File: config.mk
export PLATFORM = ihp-sg13g2
export DESIGN_NAME = vga_pixel_pipe
export DESIGN_NICKNAME = d
export VERILOG_FILES = /design/src/rtl/vga_pixel_pipe.sv
export SDC_FILE = /design/constraint.sdc
export NUM_CORES = 1
export LEC_CHECK = 0
export ABC_CLOCK_PERIOD_IN_PS = 1400
export BUFFER_PORTS_ARGS = -buffer_cell sg13g2_buf_4
export CAP_MARGIN = 0
export CORE_UTILIZATION = 49
export DETAILED_ROUTE_END_ITERATION = 6
export PLACE_DENSITY = 0.78
export SYNTH_ARGS = -nofsm -noshare
export SYNTH_HDL_FRONTEND = slang
export SYNTH_SLANG_ARGS = --single-unit
File: constraint.sdc
create_clock -name inputclk -period 1.4 [get_ports inputclk]
set_input_delay 0.28 -clock inputclk [delete_from_list [all_inputs] [get_ports inputclk]]
set_output_delay 0.28 -clock inputclk [all_outputs]
set_load 0.02 [all_outputs]
File: src/rtl/vga_pixel_pipe.sv
// Pixel stage behind the VGA timing generator: picks framebuffer or pattern colour per pixel
// and delays sync/display-enable so that all outputs leave together on the colour's cycle.
module vga_pixel_pipe #(
  parameter int READ_LAT    = 1,
  parameter int SCALE_SHIFT = 2,
  parameter int ADDR_W      = 15
) (
  input  logic              inputclk,
  input  logic              reset_b,
  input  logic              hsync_in,
  input  logic              vsync_in,
  input  logic              Hdisplay,
  input  logic              Vdisplay,
  input  logic [9:0]        hrow,
  input  logic [9:0]        vcolumn,
  input  logic [1:0]        mode_req,
  input  logic [11:0]       solid_rgb,
  output logic [ADDR_W-1:0] fb_addr,
  output logic              fb_rd_en,
  input  logic [11:0]       fb_data,
  output logic              hsync_out,
  output logic              vsync_out,
  output logic              de_out,
  output logic [3:0]        red,
  output logic [3:0]        green,
  output logic [3:0]        blue,
  output logic [7:0]        frame_count,
  output logic [1:0]        mode_active
);

  typedef enum logic [1:0] {
    MODE_FB    = 2'd0,
    MODE_BARS  = 2'd1,
    MODE_SOLID = 2'd2,
    MODE_GRID  = 2'd3
  } mode_e;

  typedef struct packed {
    logic        hs;
    logic        vs;
    logic        de;
    logic        vis;
    logic        isFb;
    logic [11:0] pat;
  } pixStage_t;

  localparam int        FbWidth    = 640 >> SCALE_SHIFT;
  localparam pixStage_t StageReset = '{hs: 1'b1, vs: 1'b1, de: 1'b0, vis: 1'b0,
                                       isFb: 1'b0, pat: 12'h000};

  logic              vsyncPrev_q;
  mode_e             modeActive_q;
  logic [7:0]        frameCount_q;
  logic              frameStart;
  mode_e             modeEff;
  logic [7:0]        frameCountEff;

  logic              pixelDe;
  logic              inRange;
  logic [4:0]        gridX;
  logic [11:0]       barColour;
  logic [11:0]       gridColour;
  logic [11:0]       patColour;
  logic              fbRdEn_d;
  logic              fbRdEn_q;
  logic [ADDR_W-1:0] fbAddr_d;
  logic [ADDR_W-1:0] fbAddr_q;
  pixStage_t         stageA_d;
  pixStage_t         stageA_q;
  pixStage_t         dly_q [READ_LAT];

  logic              hsync_q;
  logic              vsync_q;
  logic              de_q;
  logic [11:0]       rgb_d;
  logic [11:0]       rgb_q;

  // A frame start on the same cycle as a pixel already applies the new mode and count to it.
  assign frameStart    = vsync_in & ~vsyncPrev_q;
  assign modeEff       = frameStart ? mode_e'(mode_req) : modeActive_q;
  assign frameCountEff = frameStart ? frameCount_q + 8'd1 : frameCount_q;

  always_ff @(posedge inputclk or negedge reset_b) begin
    if (!reset_b) begin
      vsyncPrev_q  <= 1'b1;
      modeActive_q <= MODE_FB;
      frameCount_q <= 8'd0;
    end else begin
      vsyncPrev_q  <= vsync_in;
      modeActive_q <= modeEff;
      frameCount_q <= frameCountEff;
    end
  end

  assign pixelDe = Hdisplay & Vdisplay;
  assign inRange = (hrow < 10'd640) && (vcolumn < 10'd480);

  always_comb begin
    barColour = 12'h000;
    if (hrow < 10'd80) begin
      barColour = 12'hFFF;
    end else if (hrow < 10'd160) begin
      barColour = 12'hFF0;
    end else if (hrow < 10'd240) begin
      barColour = 12'h0FF;
    end else if (hrow < 10'd320) begin
      barColour = 12'h0F0;
    end else if (hrow < 10'd400) begin
      barColour = 12'hF0F;
    end else if (hrow < 10'd480) begin
      barColour = 12'hF00;
    end else if (hrow < 10'd560) begin
      barColour = 12'h00F;
    end
  end

  // Only the low five bits of (hrow + frame_count) decide a grid line, so a 5-bit add suffices.
  assign gridX      = hrow[4:0] + frameCountEff[4:0];
  assign gridColour = ((gridX == 5'd0) || (vcolumn[4:0] == 5'd0)) ? 12'hFFF : 12'h000;

  always_comb begin
    patColour = 12'h000;
    case (modeEff)
      MODE_BARS:  patColour = barColour;
      MODE_SOLID: patColour = solid_rgb;
      MODE_GRID:  patColour = gridColour;
      default:    patColour = 12'h000;
    endcase
  end

  assign fbRdEn_d = pixelDe && (modeEff == MODE_FB);
  assign fbAddr_d = ADDR_W'((32'(vcolumn) >> SCALE_SHIFT) * FbWidth
                            + (32'(hrow) >> SCALE_SHIFT));

  always_comb begin
    stageA_d      = StageReset;
    stageA_d.hs   = hsync_in;
    stageA_d.vs   = vsync_in;
    stageA_d.de   = pixelDe;
    stageA_d.vis  = pixelDe & inRange;
    stageA_d.isFb = (modeEff == MODE_FB);
    stageA_d.pat  = patColour;
  end

  always_ff @(posedge inputclk or negedge reset_b) begin
    if (!reset_b) begin
      fbRdEn_q <= 1'b0;
      fbAddr_q <= '0;
      stageA_q <= StageReset;
    end else begin
      fbRdEn_q <= fbRdEn_d;
      if (fbRdEn_d) begin
        fbAddr_q <= fbAddr_d;
      end
      stageA_q <= stageA_d;
    end
  end

  // Sideband waits here while the framebuffer read is in flight.
  always_ff @(posedge inputclk or negedge reset_b) begin
    if (!reset_b) begin
      for (int i = 0; i < READ_LAT; i++) begin
        dly_q[i] <= StageReset;
      end
    end else begin
      dly_q[0] <= stageA_q;
      for (int i = 1; i < READ_LAT; i++) begin
        dly_q[i] <= dly_q[i-1];
      end
    end
  end

  always_comb begin
    rgb_d = 12'h000;
    if (dly_q[READ_LAT-1].vis) begin
      rgb_d = dly_q[READ_LAT-1].isFb ? fb_data : dly_q[READ_LAT-1].pat;
    end
  end

  always_ff @(posedge inputclk or negedge reset_b) begin
    if (!reset_b) begin
      hsync_q <= 1'b1;
      vsync_q <= 1'b1;
      de_q    <= 1'b0;
      rgb_q   <= 12'h000;
    end else begin
      hsync_q <= dly_q[READ_LAT-1].hs;
      vsync_q <= dly_q[READ_LAT-1].vs;
      de_q    <= dly_q[READ_LAT-1].de;
      rgb_q   <= rgb_d;
    end
  end

  assign fb_addr     = fbAddr_q;
  assign fb_rd_en    = fbRdEn_q;
  assign hsync_out   = hsync_q;
  assign vsync_out   = vsync_q;
  assign de_out      = de_q;
  assign red         = rgb_q[11:8];
  assign green       = rgb_q[7:4];
  assign blue        = rgb_q[3:0];
  assign frame_count = frameCount_q;
  assign mode_active = modeActive_q;

endmodule

After elaboration in Yosys (flattened, before gate mapping). Cells that the tools add are included. W data, S select, Z words.

$lt $le $gt $ge: 9. Reduce and logical (&&, ||, !) cells: 6. Add/subtract/negate cells: 3. Multiplexer cells: 13. Equality and inequality tests: 3. $mul: 1. Bitwise logic cells: 4.

Operator list (number): $mux W12 (9); $lt A10 B9 Y1 const B (4); $pmux W12 S3 (1); $lt A10 B10 Y1 const B (2); $lt A10 B8 Y1 const B (2); $add A15 B8 Y15 (1); $logic_not A5 Y1 (2); $lt A10 B7 Y1 const B (1); $mul A8 B3 Y10 const B (1); $add A8 B1 Y8 const B (1); $add A5 B5 Y5 (1); $mux W5 (1); $eq A2 B2 Y1 const B (2); $mux W4 (1); $and A1 B1 Y1 (3); $eq A2 B1 Y1 const B (1); $logic_and A1 B1 Y1 (2); $logic_not A2 Y1 (1); $mux W2 (1); $logic_or A1 B1 Y1 (1); $not A1 Y1 (1).

Register bits after elaboration: 75. Output and inout bits: 41.

Longest topological paths before layout. Gate-level depths: netlist of the first run.

Depth in word-level cells: 9. Gate-level depth with buffers: 10.

==> impl_metrics.json, run 1 <==
{
  "synth_top_area_share": 0.541,
  "reg2reg_to": "stageA_q[6]$_DFF_PN0_",
  "layout_common_cells": "95 x buf_4, 78 x buf_1, 72 x dfrbpq_1, 51 x o21ai_1, 43 x nand2_1",
  "antenna_found_initial": 0,
  "grt_max_degree": 17,
  "critPathCapture": "stageA_q[6]$_DFF_PN0_",
  "cp-startpoint": "frame_count[0]$_DFF_PN0_",
  "wl_per_cell_um": 21.5,
  "n_antenna_cell": 0,
  "post-dp-hpwl_mm": 10.3,
  "rows": 30,
  "ys_ff_latch": 75,
  "worst_hold_path_type": "in -> reg",
  "crit_arrival_ns": 1.71,
  "postSynthAreaPerCell_um2": 17.3,
  "end_kind": "register",
  "die_area_um2": 23300,
  "clkTransAtPathRegs_ns": 0.03,
  "cp_max_fo": 8,
  "ys_top_cells_by_area": "dfrbpq_1 54%, o21ai_1 6.8%, xnor2_1 5.8%",
  "finalHoldViolCount": 0,
  "fp.dieW_um": 153,
  "wl_metal2_mm": 7.06,
  "synth_seq_area_share": 0.541,
  "core_um2": 13300,
  "power_density_nw_per_um2": 705,
  "io_buffers": 92,
  "worst_pin_slew_ns": 0.229,
  "ios": 93,
  "initial_core_util": 0.511,
  "final-instance-count-excl-fill": 584,
  "start_kind": "register",
  "finalCritPeriodShare": 1.09,
  "drv_fanout": 1,
  "synth_cells": 392,
  "dr_total_vias": 3249,
  "cts.sinks": 75,
  "fmaxAchievable_mhz": 656,
  "first_pass_iters": 5,
  "reg2reg_depth": 10,
  "maxSlewViolCount": 0,
  "routed-wl-metal4_um": 422,
  "clock_latency_ns": 0.33,
  "leakagePower_uw": 0.329,
  "synthFlopType": "dfrbpq_1",
  "cts_tree": "built",
  "yosysWarnings": 1,
  "htreeDepth": 4,
  "postCtsHoldBufs": 0,
  "crit_type": "reg -> reg",
  "synth.cell_area_um2": 6790,
  "setup_viol": 12,
  "yosysTopAreaCell": "dfrbpq_1",
  "grt_use_total": 0.0770,
  "cts_made_buffers": 17,
  "finalPower_uw": 6480,
  "final_util": 0.692,
  "area_delta_synth_final_pct": 35.3,
  "nNetsFinal": 623,
  "max_slew_margin": 0.908,
  "design_area_um2": 9190,
  "ir_drop_v": 0.0100,
  "r2r_slack_ns": -0.12,
  "dp.cells": 547,
  "die_h_um": 153,
  "critPathRequiredTime_ns": 1.59,
  "drv_cap": 0,
  "routed_wl_mm": 12.5,
  "drive_above_1_share": 0.236,
  "viasPerCell": 5.56,
  "violations": "max-fanout violations, negative setup slack",
  "grt_pass1_wl_mm": 20.6,
  "wl_metal3_mm": 5.06,
  "worst_clock_skew_ns": 0.00421,
  "first_global_vias": 3240,
  "cts-root-buf": "buf_4",
  "grt-ovfl-total": 0,
  "layout_setup_ws_ns": -0.124,
  "rsz0062_at_grt": "yes",
  "gp_congestion": 0.543,
  "post-route-min-period_ns": 1.52,
  "drc_errors": 0,
  "final_common_cell": "buf_4",
  "postRouteAntennaNets": 0,
  "status": "complete, but fails checks",
  "drtIter0Drc": 162,
  "pre_cts_slack_ns": -0.293,
  "syn_nets": 444,
  "nWellTaps": 0,
  "fill_cells": 626,
  "post_synth_num_cell_types": 30,
  "cts_buffer_depth": 2,
  "timing.rr.start": "frame_count[0]$_DFF_PN0_",
  "dpl-instance-area_um2": 8620
}
how the worst min path moves through the flow:
stage | depth (start not counted) | slack [ns] | start | to
floorplan | 0 | 0.18 | dly_q[14]$_DFF_PN0_ | de_out$_DFF_PN0_
finish | 2 | 0.07 | hsync_in | stageA_q[16]$_DFF_PN1_
global route | 2 | 0.04 | hsync_in | stageA_q[16]$_DFF_PN1_
detailed placement | 0 | 0.18 | stageA_q[1]$_DFF_PN0_ | dly_q[1]$_DFF_PN0_
CTS | 2 | 0.06 | hsync_in | stageA_q[16]$_DFF_PN1_
global placement | 0 | 0.18 | dly_q[16]$_DFF_PN1_ | hsync_out$_DFF_PN1_
sequential cells by signal, summed over array words and instances, names as in the netlist:
signal / count
rgb_q: 12
hsync_out: 1
dly_q: 17
frame_count: 8
de_out: 1
stageA_q: 17
fb_addr: 15
fb_rd_en: 1
mode_active: 2
vsync_out: 1
cell usage after synthesis (11+ instances only):
library cell  number
o21ai_1           51
inv_1             28
and2_1            15
mux2_1            17
nand3_1           14
nor2_1            24
dfrbpq_1          75
xnor2_1           27
nand2_1           43
nor3_1            11
buf_1             18
a21oi_1           18
critical path: stages (launching register included):
cell and delay (ns):
dfrbpq_2 0.23, buf_8 0.09, nand4_1 0.13, buf_2 0.12
o21ai_1 0.09, a221oi_1 0.07, nor4_2 0.12, xnor2_1 0.14
o21ai_1 0.14, nand2_2 0.14, o21ai_1 0.12
final cells by class:
class | instances | area, um^2 | share of cell area
Timing Repair Buffer | 181 | 2090 | 0.227
Clock buffer | 27 | 464 | 0.0506
Inverter | 28 | 152 | 0.0166
Clock inverter | 5 | 27.2 | 0.00296
Sequential cell | 75 | 3680 | 0.401
Multi-Input combinational cell | 268 | 2770 | 0.302
cell families (layout without fill, tap and decap cells):
kind of cell / after synthesis / in the layout / synth area share
AND/OR/NAND/NOR: 132 / 132 / 0.168
flip-flops: 75 / 75 / 0.541
XOR/XNOR: 34 / 34 / 0.0727
buffers and inverters: 49 / 241 / 0.0518
multiplexers: 17 / 17 / 0.0454
AO/OA/AOI/OAI: 85 / 85 / 0.121
timing repair:
| action | 4_1_cts | 5_1_grt |
|---|---|---|
| pin swaps | 9 | 2 |
| resized for setup | 3 | 2 |
| endpoints found under the setup margin | 12 | 26 |
| cloned | 0 | 0 |
| setup buffers | 3 | 2 |
metrics by stage:
step           hold slack (ns)  TNS, ns
2_1_floorplan            0.184   -0.833
4_1_cts                 0.0552   -0.710
3_3_place_gp             0.184    -2.83
5_1_grt                 0.0439    -2.47
3_5_place_dp             0.184    -3.69
6_report                0.0699    -1.20
power by group:
part	total (uW)	switching, uW	internal, uW
Clock	1510	557	950
Sequential	3550	157	3390
Combinational	1420	690	732
Total	6480	1400	5080
routing by layer:
layer,share of wire,global-route usage,vias up
Metal1,-,-,1761
Metal2,0.56,0.211,1395
Metal4,0.034,0,0
Metal5,0,0,-
Metal3,0.40,0.110,93
Power figures use the tool's default switching activity.
==> run 2, diff against run 1 <==
Settings changed: CELL_PAD_IN_SITES_DETAIL_PLACEMENT set to 1, CELL_PAD_IN_SITES_GLOBAL_PLACEMENT set to 1, CORE_UTILIZATION 49 to 39, CTS_CLUSTER_DIAMETER set to 50, PLACE_DENSITY 0.78 to not set, PLACE_DENSITY_LB_ADDON set to 0.1.
==> impl_metrics.json, run 2 (synthesis results as in run 1) <==
{
  "routed_wl_mm": 14.8,
  "top_layer_used": "Metal4",
  "leakagePower_uw": 0.477,
  "drv_cap": 0,
  "clkTransAtPathRegs_ns": 0.04,
  "start_kind": "register",
  "hp-start": "hsync_in",
  "first_global_vias": 3524,
  "die_area_um2": 27900,
  "ir_drop_v": 0.00518,
  "dp.cells": 554,
  "cts.sinks": 75,
  "critPathSlowestCell": "dfrbpq_2",
  "design_area_um2": 9320,
  "power_density_nw_per_um2": 707,
  "grt_max_degree": 17,
  "final_common_cell": "buf_4",
  "crit_type": "reg -> reg",
  "fill_cells": 1142,
  "cts_tree": "built",
  "rsz0062_at_grt": "yes",
  "viasPerCell": 5.51,
  "finalCritPeriodShare": 1.14,
  "grt_use_total": 0.0741,
  "seqCellArea_um2": 3680,
  "drtIter0Drc": 122,
  "cts_buffer_depth": 2,
  "htreeDepth": 4,
  "worst_clock_skew_ns": 0.00476,
  "die_h_um": 167,
  "post-dp-hpwl_mm": 11.9,
  "tns_ns": -1.98,
  "dpl-instance-area_um2": 8660,
  "status": "complete, but fails checks",
  "rows": 34,
  "crit_arrival_ns": 1.78,
  "cts-root-buf": "buf_4",
  "drc_errors": 0,
  "cp_max_fo": 8,
  "drive_above_1_share": 0.246,
  "layout_setup_ws_ns": -0.190,
  "ios": 93,
  "core_um2": 16900,
  "grt-ovfl-total": 0,
  "slowest_delay_ns": 0.22,
  "initial_core_util": 0.402,
  "wl_per_cell_um": 24.8,
  "dr_total_vias": 3297,
  "area_delta_synth_final_pct": 37.3,
  "max_slew_margin": 0.906,
  "postCtsHoldBufs": 0,
  "setup_viol": 12,
  "fp.dieW_um": 167,
  "maxSlewViolCount": 0,
  "first_pass_iters": 4,
  "multi_input_area_um2": 2800,
  "violations": "max-fanout violations, negative setup slack",
  "postRouteAntennaNets": 0,
  "gp_congestion": 0.507,
  "worst_hold_path_type": "in -> reg",
  "crit_chain": "and4_1, a221oi_1, buf_2, buf_2, buf_1, a21oi_2, nand4_1, and4_2, o21ai_1, nand2_2, o21ai_1",
  "end_kind": "register",
  "io_buffers": 92,
  "final-instance-count-excl-fill": 598,
  "wl_metal3_mm": 5.88,
  "cp-startpoint": "frame_count[0]$_DFF_PN0_",
  "antenna_found_initial": 0,
  "critPathRequiredTime_ns": 1.59,
  "timing.rr.start": "frame_count[0]$_DFF_PN0_",
  "wl_metal2_mm": 8.74,
  "routed-wl-metal4_um": 217,
  "drv_fanout": 1,
  "clock_latency_ns": 0.33,
  "cts_made_buffers": 17,
  "worst_pin_slew_ns": 0.237,
  "nWellTaps": 0,
  "layout_common_cells": "96 x buf_4, 89 x buf_1, 72 x dfrbpq_1, 51 x o21ai_1, 40 x nand2_1",
  "grt_pass1_wl_mm": 23.6,
  "post-route-min-period_ns": 1.59,
  "nNetsFinal": 637,
  "n_antenna_cell": 0,
  "final_util": 0.552,
  "finalHoldViolCount": 0,
  "fmaxAchievable_mhz": 629
}
==> run 2: area by class of cell <==
class | instances | area share
multi-input combinational | 268 | 0.300
clock inverter | 5 | 0.00292
inverter | 28 | 0.0163
timing repair buffer | 195 | 0.236
sequential | 75 | 0.395
clock buffer | 27 | 0.0498
==> run 2: worst paths after layout <==
check	endpoint	slack (ns)	cells past startpoint
worst max-delay path	stageA_q[8]$_DFF_PN0_	-0.19	11
worst max register to register	stageA_q[8]$_DFF_PN0_	-0.19	11
max in group asynchronous	stageA_q[12]$_DFF_PN0_	0.80	3
worst min-delay path	stageA_q[16]$_DFF_PN1_	0.07	2
worst min register to register	dly_q[7]$_DFF_PN0_	0.19	0
min in group asynchronous	rgb_q[7]$_DFF_PN0_	0.14	1
==> run 2: where the power goes <==
group          switching (uW)  internal (uW)
registers                 149           3390
clock network             586            951
logic                     741            776
total                    1480           5120
==> run 2: critical path, delay by kind of cell (launching register included) <==
kind	cells	cell delay [ns]
and+or+nand+nor	4	0.63
AOI/OAI and AO/OA	4	0.36
DFF	1	0.22
buffers and inverters	3	0.26
==> run 2: per-layer routing <==
metal   vias to the layer above  global-route usage
Metal5                        -                   0
Metal4                        0             0.00131
Metal3                       38               0.104
Metal2                     1466               0.203
Metal1                     1793                   -
==> run 2: through the flow <==
step,hold WS (ns),setup slack (ns),total power (uW)
after global placement,0.184,-0.225,4900
after detailed placement,0.185,-0.322,4950
after CTS,0.0522,-0.169,6560
final,0.0650,-0.190,6600
after floorplan,0.184,-0.0847,4320
after global routing,0.0341,-0.290,6890
==> run 2: what timing repair did <==
| item | 4_1_cts | 5_1_grt |
|---|---|---|
| setup buffers | 7 | 5 |
| resized for setup | 4 | 11 |
| setup endpoints to repair | 25 | 27 |
| pin swaps | 10 | 13 |
